<file path="src/rtl/seq_shifter.sv">
// rtl/seq_shifter.sv - iterative one-bit-per-cycle shift unit (SLL/SRL/SRA/ROR) with carry and zero flags
module seq_shifter #(
    parameter int N = 8,
    parameter int S = $clog2(N)
) (
    input  logic         clk,
    input  logic         rst,
    input  logic         start,
    input  logic [N-1:0] a,
    input  logic [S-1:0] shamt,
    input  logic [1:0]   op,
    output logic [N-1:0] y,
    output logic         carry,
    output logic         zero,
    output logic         busy,
    output logic         done
);

    typedef enum logic [1:0] {
        ST_IDLE  = 2'd0,
        ST_SHIFT = 2'd1,
        ST_DONE  = 2'd2
    } state_t;

    localparam logic [1:0] OP_SLL = 2'b00;
    localparam logic [1:0] OP_SRL = 2'b01;
    localparam logic [1:0] OP_SRA = 2'b10;
    localparam logic [1:0] OP_ROR = 2'b11;

    localparam logic [S-1:0] CNT_ONE = S'(1);

    state_t         state_q, state_d;
    logic [N-1:0]   y_q, y_d;
    logic [S-1:0]   cnt_q, cnt_d;
    logic [1:0]     op_q, op_d;
    logic           carry_q, carry_d;
    logic           zero_q, zero_d;

    // A new request is only taken when no shift is in flight (IDLE or DONE).
    logic           accept;
    assign accept = start && (state_q != ST_SHIFT);

    // State register
    always_ff @(posedge clk or posedge rst) begin
        if (rst) begin
            state_q <= ST_IDLE;
        end else begin
            state_q <= state_d;
        end
    end

    // Next-state logic; DONE re-enters the operation directly on a new start
    always_comb begin
        state_d = state_q;
        case (state_q)
            ST_IDLE, ST_DONE: begin
                if (accept) begin
                    state_d = (shamt == '0) ? ST_DONE : ST_SHIFT;
                end else begin
                    state_d = ST_IDLE;
                end
            end
            ST_SHIFT: begin
                // cnt of 0 is unreachable here, but leaving on it avoids a stuck state
                if (cnt_q <= CNT_ONE) begin
                    state_d = ST_DONE;
                end
            end
            default: state_d = ST_IDLE;
        endcase
    end

    // Output decode from state
    always_comb begin
        busy = 1'b0;
        done = 1'b0;
        case (state_q)
            ST_SHIFT: busy = 1'b1;
            ST_DONE:  done = 1'b1;
            default: begin
                busy = 1'b0;
                done = 1'b0;
            end
        endcase
    end

    // Datapath next values: load on accept, one single-bit step per SHIFT cycle, hold otherwise
    always_comb begin
        y_d     = y_q;
        cnt_d   = cnt_q;
        op_d    = op_q;
        carry_d = carry_q;
        if (accept) begin
            y_d     = a;
            cnt_d   = shamt;
            op_d    = op;
            carry_d = 1'b0;
        end else if (state_q == ST_SHIFT) begin
            cnt_d = cnt_q - CNT_ONE;
            case (op_q)
                OP_SLL: begin
                    y_d     = {y_q[N-2:0], 1'b0};
                    carry_d = y_q[N-1];
                end
                OP_SRL: begin
                    y_d     = {1'b0, y_q[N-1:1]};
                    carry_d = y_q[0];
                end
                OP_SRA: begin
                    y_d     = {y_q[N-1], y_q[N-1:1]};
                    carry_d = y_q[0];
                end
                OP_ROR: begin
                    y_d     = {y_q[0], y_q[N-1:1]};
                    carry_d = y_q[0];
                end
                default: begin
                    y_d     = y_q;
                    carry_d = carry_q;
                end
            endcase
        end
        // Flag tracks the value being written so it is aligned with y
        zero_d = (y_d == '0);
    end

    // Datapath registers
    always_ff @(posedge clk or posedge rst) begin
        if (rst) begin
            y_q     <= '0;
            cnt_q   <= '0;
            op_q    <= OP_SLL;
            carry_q <= 1'b0;
            zero_q  <= 1'b1;
        end else begin
            y_q     <= y_d;
            cnt_q   <= cnt_d;
            op_q    <= op_d;
            carry_q <= carry_d;
            zero_q  <= zero_d;
        end
    end

    assign y     = y_q;
    assign carry = carry_q;
    assign zero  = zero_q;

endmodule

</file>
<file path="config.mk">
export PLATFORM = ihp-sg13g2
export DESIGN_NAME = seq_shifter
export DESIGN_NICKNAME = d
export VERILOG_FILES = /design/src/rtl/seq_shifter.sv
export SDC_FILE = /design/constraint.sdc
export NUM_CORES = 1
export LEC_CHECK = 0
export BUFFER_PORTS_ARGS = -buffer_cell sg13g2_buf_2
export CAP_MARGIN = 20
export CORE_AREA = 18 18 81 84
export DETAILED_ROUTE_END_ITERATION = 16
export DIE_AREA = 0 0 99 102
export PLACE_DENSITY = 0.73
export SLEW_MARGIN = 20
export SYNTH_ARGS = -nofsm -noshare
export SYNTH_HDL_FRONTEND = slang
export SYNTH_SLANG_ARGS = --single-unit
export TNS_END_PERCENT = 1
</file>
<file path="constraint.sdc">
create_clock -name clk -period 1.4 [get_ports clk]
set_input_delay 0.07 -clock clk [delete_from_list [all_inputs] [get_ports clk]]
set_output_delay 0.07 -clock clk [all_outputs]
set_load 0.005 [all_outputs]
</file>
==> results of run 1 <==
[stage by stage]
step	total power, mW	utilization, %
detailed placement	2.00	52.6
global placement	1.98	52.6
global route	2.33	54.2
finish	2.18	54.2
CTS	2.19	54.2
floorplan	1.74	-
[registers in the layout (all words and copies together), names as in the netlist]
signal / flops
state_q: 2
op_q: 2
cnt_q: 3
zero: 1
carry: 1
y: 8
[layout make-up]
cell class | count | share of cell area, %
clock buffer | 5 | 2.09
sequential | 17 | 38.3
clock inverter | 3 | 0.752
timing repair buffer | 35 | 14.0
multi-input combinational | 86 | 43.7
inverter | 4 | 1.09
[where the power goes]
part           switching (mW)  total (mW)  internal, mW
logic                   0.353       0.831         0.478
registers               0.200        1.16         0.960
clock network           0.116       0.194        0.0775
[layout by cell type, fill, tap and decap left out, drive strengths merged]
cell    instances
a21o            3
a21oi           8
a221oi          1
a22oi           2
and2            2
buf            40
dfrbpq         17
inv             7
mux2           14
nand2           7
nand2b          6
nand3           4
nand3b          2
nor2            4
nor2b           7
nor3            4
nor4            5
o21ai          14
or2             1
or3             1
or4             1
[kinds of logic (layout without fill, tap and decap cells)]
group / after synthesis / count (layout) / share of synthesized area [%]
muxes: 14 / 14 / 13.9
AOI/OAI and AO/OA: 28 / 28 / 14.6
buffers and inverters: 10 / 47 / 4.75
and+or+nand+nor: 44 / 44 / 22.2
DFF: 17 / 17 / 44.5
[final timing paths]
| kind | start | end | slack, ps | cells after the start |
|---|---|---|---|---|
| worst max-delay path | state_q[0] | busy | 240 | 5 |
| worst min-delay path | op[1] | op_q[1] | 90 | 2 |
| worst max register to register | op_q[1] | zero | 340 | 4 |
| worst min register to register | carry | carry | 320 | 2 |
| max in group asynchronous | rst | y[5] | 970 | 3 |
| min in group asynchronous | rst | op_q[1] | 130 | 2 |
[layer usage]
metal | track usage [%] | routed length [microns] | vias up
Metal1 | - | - | 487
Metal2 | 13.6 | 1910 | 429
Metal3 | 8.44 | 1650 | 18
Metal4 | 0 | 138 | 0
Metal5 | 0 | 0 | -
==> flow_summary.yaml, run 1 <==
status:
  status: "finished clean"
worst_setup_path:
  slowest_stage: "dfrbpq_1"
  cp_cell_sequence: "nand2b_2 > inv_2 > buf_2 > buf_1 > buf_2"
  critical-path-top-delay-family: "buffers and inverters"
  worstPathMaxFanout: 8
  crit_path_frequent_cell: "buf_2"
  cp-end-kind: "primary output"
  arrival_ps: 1090
  cp.buffers_inverters: 4
  critPathRequiredTime_ps: 1330
  crit_type: "reg -> out"
  slowest_delay_ps: 240
  start_kind: "flip-flop"
synth:
  synth_seq_cells: 17
  synthTopCellsByCount: "dfrbpq_1, o21ai_1, mux2_1"
  yosysWarnings: 1
  netlist_top_cells_area: "dfrbpq_1, mux2_1, o21ai_1, a21oi_1, nor2b_1"
  synthesis.nets: 129
  synth_cells: 113
  syn_area_sq_um: 1870
  yosysTopAreaCellShare_pct: 44.5
  yosysMostFrequentCell: "dfrbpq_1"
  synth-seq-area-share_pct: 44.5
  synth_top_flop_cell: "dfrbpq_1"
  yosysTopAreaCell: "dfrbpq_1"
  syn_avg_cell_area_sq_um: 16.6
  synth.distinct_cells: 26
clock_network:
  hold_buffers: 0
  clk_latency_ps: 190
  post_cts_resized: 0
  cts.clk_slew.worst_paths_ps: 50
  cts_buffers: 5
  cts_setup_buffers: 0
  clock_path_buffers: 2
  tritoncts: "built"
  clockRootBuffer: "buf_2"
  cts_max_level: 2
  clock-sinks: 17
floorplan:
  core.rowCount: 17
  die_w_microns: 99
  start_util_pct: 46.7
  io_pins: 28
  die_h_microns: 102
  die-area_sq_um: 10100
  coreArea_sq_um: 4010
  nWellTaps: 0
routing:
  wl_per_cell_microns: 24.7
  ant_nets: 0
  dr.pass1.iters: 4
  drt-total-wl_microns: 3700
  vias_per_cell: 6.23
  drc_errors: 0
  drt_iter0_drc: 79
  vias: 934
finish:
  finalNetCount: 165
  final-seq-area_sq_um: 833
  layout.cells.non_filler: 150
  diodes: 0
  multi_input_area_sq_um: 949
  finalInstanceArea_sq_um: 2170
  fillers: 242
  drive_gt1_share_pct: 26.7
  syn2layout_area_growth_pct: 16.1
global_route:
  globalRouteOverflowTotal: 0
  grt_util_all_layers_pct: 5.38
  first_global_vias: 982
  grt_max_degree: 9
  grt_antenna_before_repair: 0
  grt_first_pass_wirelength_microns: 5940
sta:
  skew_ps: 9.15
  hold_viol_final: 0
  maxSlewViolCount: 0
  relSlewSlack_pct: 90.7
  holdWs_ps: 85.0
  post-route-min-period_ps: 1160
  setup_violations: 0
  setup_tns_ps: 0
  worstMarginPinSlew_ps: 233
  drv_fanout: 0
  rsz0062_at_grt: "false"
  setup_slack_ps: 244
  fin_crit_sh_pct: 82.6
  fmax_mhz: 865
placed_design:
  dpl-instance-area_sq_um: 2110
  dp_hpwl_microns: 2890
  place_congestion: 0.490
  io_buffers: 27
  dp_cells: 142
  pre_cts_slack_ps: 365
power_and_ir_drop:
  ir_worst_vdd_mv: 6.75
  power.density_nw_per_um2: 1010
  p_leak_nw: 124
flow_run:
  drv_cap: 0
hold_path:
  holdCritPathClass: "in -> reg"
No activity file was read; power rests on OpenSTA's default activity.
==> run 2: changes to the inputs <==
- CORE_AREA: 18 18 81 84 -> unset
- CORE_UTILIZATION: unset -> 48
- DIE_AREA: 0 0 99 102 -> unset
- PLACE_DENSITY: 0.73 -> 0.76
- clock period: 1.4 -> 1 ns (I/O delays scaled with it)
==> flow_summary.yaml, run 2 (synthesis results as in run 1) <==
status:
  status: "finished clean"
floorplan:
  start_util_pct: 50.0
  die-area_sq_um: 9490
  coreArea_sq_um: 3740
  core.rowCount: 16
  die_h_microns: 97.4
  nWellTaps: 0
  die_w_microns: 97.4
  io_pins: 28
worst_setup_path:
  startpoint: "state_q[1]"
  r2r_start: "state_q[1]"
  arrival_ps: 1010
  cp-end-kind: "flip-flop"
  worstReg2RegEnd: "cnt_q[2]"
  critPathRequiredTime_ps: 1080
  worstPathMaxFanout: 6
  r2r_slack_ps: 70
  r2r_cells: 5
  crit_type: "reg -> reg"
  start_kind: "flip-flop"
finish:
  final_common_cell: "buf_2"
  largest_reg_flops: 8
  utilization_pct: 60.2
  finalNetCount: 173
  diodes: 0
  fillers: 230
  syn2layout_area_growth_pct: 20.5
  mostFrequentLayoutCells: "buf_2, o21ai_1, buf_1, dfrbpq_1, mux2_1"
  drive_gt1_share_pct: 28.5
sta:
  fin_crit_sh_pct: 93.3
  drv_fanout: 0
  relSlewSlack_pct: 90.5
  setup_violations: 0
  rsz0062_at_grt: "false"
  worstMarginPinSlew_ps: 237
  hold_viol_final: 0
  setup_slack_ps: 66.9
  post-route-min-period_ps: 933
  holdWs_ps: 52.3
  skew_ps: 13.9
  maxSlewViolCount: 0
  fmax_mhz: 1070
  setup_tns_ps: 0
placed_design:
  io_buffers: 27
  place_congestion: 0.472
  pre_cts_slack_ps: 40.6
  dp_hpwl_microns: 2880
global_route:
  grt_max_degree: 9
  globalRouteOverflowTotal: 0
  grt_antenna_before_repair: 0
  first_global_vias: 976
  grt_util_all_layers_pct: 6.11
  grt_first_pass_wirelength_microns: 6200
routing:
  wl_metal4_microns: 175
  dr_wl_metal3_microns: 1590
  vias: 984
  dr.pass1.iters: 4
  drt_iter0_drc: 91
  drt-total-wl_microns: 3750
  wl_per_cell_microns: 23.7
  drc_errors: 0
  vias_per_cell: 6.23
  wl_metal2_microns: 1990
  ant_nets: 0
power_and_ir_drop:
  power.density_nw_per_um2: 1410
  combPwrFrac_pct: 40.6
  power.internal_mw: 2.22
  p_total_mw: 3.19
  p_switching_mw: 0.968
  p_seq_share_pct: 50.8
  pwr-share-clk_pct: 8.6
  p_leak_nw: 101
  ir_worst_vdd_mv: 11.0
  swShare_pct: 30.4
clock_network:
  clockRootBuffer: "buf_2"
  cts.clk_slew.worst_paths_ps: 70
  clock-sinks: 17
  cts_max_level: 2
  clock_path_buffers: 2
  clk_latency_ps: 200
  tritoncts: "built"
  cts_buffers: 5
hold_path:
  whs_endpoint: "cnt_q[0]"
  min_from: "shamt[0]"
  min_path_cells: 3
  holdCritPathClass: "in -> reg"
flow_run:
  drv_cap: 0
[run 2: critical path, stage by stage (launching register included)]
cell      delay [ps]
dfrbpq_1         190
nand2b_2         130
buf_1            120
and2_1           140
a21o_1           130
a21o_1           100
[run 2: worst max path at each step]
stage / to / slack [ps] / cells past startpoint
after global routing: cnt_q[2] / 3 / 5
after global placement: cnt_q[2] / 80 / 5
after floorplan: zero / 30 / 4
after detailed placement: cnt_q[2] / 40 / 5
final: cnt_q[2] / 70 / 5
after CTS: busy / 10 / 5
[run 2: routing by layer]
metal / part of all wire (%) / GRT usage, % / vias up
Metal5: 0 / 0 / -
Metal4: 4.7 / 0 / 0
Metal3: 42 / 9.18 / 30
Metal2: 53 / 16.2 / 447
Metal1: - / - / 507
[run 2: cell type report]
cell class	instances	area, sq um	area share [%]
Clock buffer	5	45.4	2.01
Timing Repair Buffer	43	379	16.8
Multi-Input combinational cell	86	949	42.1
Clock inverter	3	16.3	0.725
Inverter	4	23.6	1.05
Sequential cell	17	840	37.3
[run 2: what timing repair did]
item / CTS / global route
endpoints found under the setup margin: 1 / 3
hold buffers: 0 / 0
gates resized for setup: 0 / 7
pin swaps: 0 / 0
setup buffers: 2 / 0
[run 2: power groups by stage]
stage	registers [mW]	clock network (mW)	logic, mW
floorplan	1.55	0	0.884
global placement	1.60	0	1.20
detailed placement	1.61	0	1.22
CTS	1.60	0.280	1.25
global route	1.66	0.315	1.43
finish	1.62	0.274	1.30
[run 2: stage by stage]
stage | area [sq um] | std cells
CTS | 2230 | 158
detailed placement | 2150 | 148
global placement | 2150 | 148
floorplan | 1870 | 113
global route | 2250 | 158
finish | 2250 | 158
==> run 3: changes to the inputs <==
- GPL_TIMING_DRIVEN: unset -> 0
==> flow_summary.yaml, run 3 (synthesis results as in run 1) <==
status:
  status: "finished clean"
clock_network:
  cts_buffers: 5
  clk_latency_ps: 200
  clockRootBuffer: "buf_2"
  hold_buffers: 0
  tritoncts: "built"
  clock-sinks: 17
  cts_max_level: 2
  cts.clk_slew.worst_paths_ps: 60
  clock_path_buffers: 2
sta:
  holdWs_ps: 46.7
  setup_violations: 0
  fin_crit_sh_pct: 96.7
  drv_fanout: 0
  skew_ps: 9.71
  setup_tns_ps: 0
  maxSlewViolCount: 0
  rsz0062_at_grt: "true"
  setup_slack_ps: 33.3
  post-route-min-period_ps: 967
  relSlewSlack_pct: 90.1
  worstMarginPinSlew_ps: 249
  hold_viol_final: 0
  fmax_mhz: 1030
worst_setup_path:
  r2r_cells: 4
  crit_type: "reg -> reg"
  worstPathMaxFanout: 7
  arrival_ps: 1040
  start_kind: "flip-flop"
  cp-end-kind: "flip-flop"
  r2r_slack_ps: 30
  critPathRequiredTime_ps: 1070
  worstReg2RegEnd: "zero"
  r2r_start: "op_q[0]"
power_and_ir_drop:
  p_total_mw: 3.31
  power.density_nw_per_um2: 1450
  ir_worst_vdd_mv: 15.0
  p_leak_nw: 106
placed_design:
  io_buffers: 26
  dp_cells: 146
  dp_hpwl_microns: 3100
  place_congestion: 0.471
  pre_cts_slack_ps: -188
  dpl-instance-area_sq_um: 2160
floorplan:
  die_h_microns: 97.4
  core.rowCount: 16
  die_w_microns: 97.4
  nWellTaps: 0
  die-area_sq_um: 9490
  io_pins: 28
  start_util_pct: 50.0
  coreArea_sq_um: 3740
finish:
  finalInstanceArea_sq_um: 2280
  diodes: 0
  final_common_cell: "buf_2"
  multi_input_area_sq_um: 951
  finalNetCount: 169
  utilization_pct: 61.0
  mostFrequentLayoutCells: "buf_2, o21ai_1, dfrbpq_1, mux2_1, a21oi_1"
  layout.cells.non_filler: 154
  final-seq-area_sq_um: 840
  syn2layout_area_growth_pct: 22.1
  drive_gt1_share_pct: 33.1
  fillers: 196
  largest_reg_flops: 8
global_route:
  grt_first_pass_wirelength_microns: 6520
  grt_max_degree: 9
  first_global_vias: 981
  grt_antenna_before_repair: 0
  grt_util_all_layers_pct: 6.47
  globalRouteOverflowTotal: 0
routing:
  vias: 962
  dr.pass1.iters: 4
  drt_iter0_drc: 55
  vias_per_cell: 6.25
  drc_errors: 0
  ant_nets: 0
  drt-total-wl_microns: 4080
  wl_per_cell_microns: 26.5
hold_path:
  min_path_cells: 2
  holdCritPathClass: "in -> reg"
  whs_endpoint: "op_q[0]"
  min_from: "op[0]"
flow_run:
  drv_cap: 0
## run 3: metal layers
layer | GRT usage [%] | vias up | routed length, microns
Metal4 | 0 | 0 | 120
Metal3 | 9.53 | 34 | 1670
Metal1 | - | 495 | -
Metal2 | 17.4 | 433 | 2290
Metal5 | 0 | - | 0
## run 3: worst max-delay path by stage
| stage | start | to | slack, ps |
|---|---|---|---|
| floorplan | op_q[1] | zero | 30 |
| global placement | op_q[1] | zero | -50 |
| detailed placement | state_q[0] | y[6] | -190 |
| CTS | state_q[1] | busy | 20 |
| global route | state_q[1] | cnt_q[1] | -10 |
| finish | op_q[0] | zero | 30 |
## run 3: cell type report
class,instances,share of cell area [%]
Clock buffer,5,1.99
Inverter,4,1.19
Buffer,5,3.10
Clock inverter,3,0.715
Sequential cell,17,36.8
Multi-Input combinational cell,86,41.6
Timing Repair Buffer,34,14.6
## run 3: report_power, final
part | internal, mW | total [mW] | switching (mW)
Sequential | 1.36 | 1.64 | 0.281
Clock | 0.108 | 0.277 | 0.168
Combinational | 0.833 | 1.39 | 0.561
## run 3: what timing repair did
action	4_1_cts	5_1_grt
pin swaps	1	2
setup buffers	1	0
gates resized for setup	10	5
endpoints found under the setup margin	11	5
## run 3: critical path: stages, from the launching register on
cell	delay, ps
dfrbpq_1	250
nor2_2	80
mux2_1	170
mux2_1	130
or4_1	220
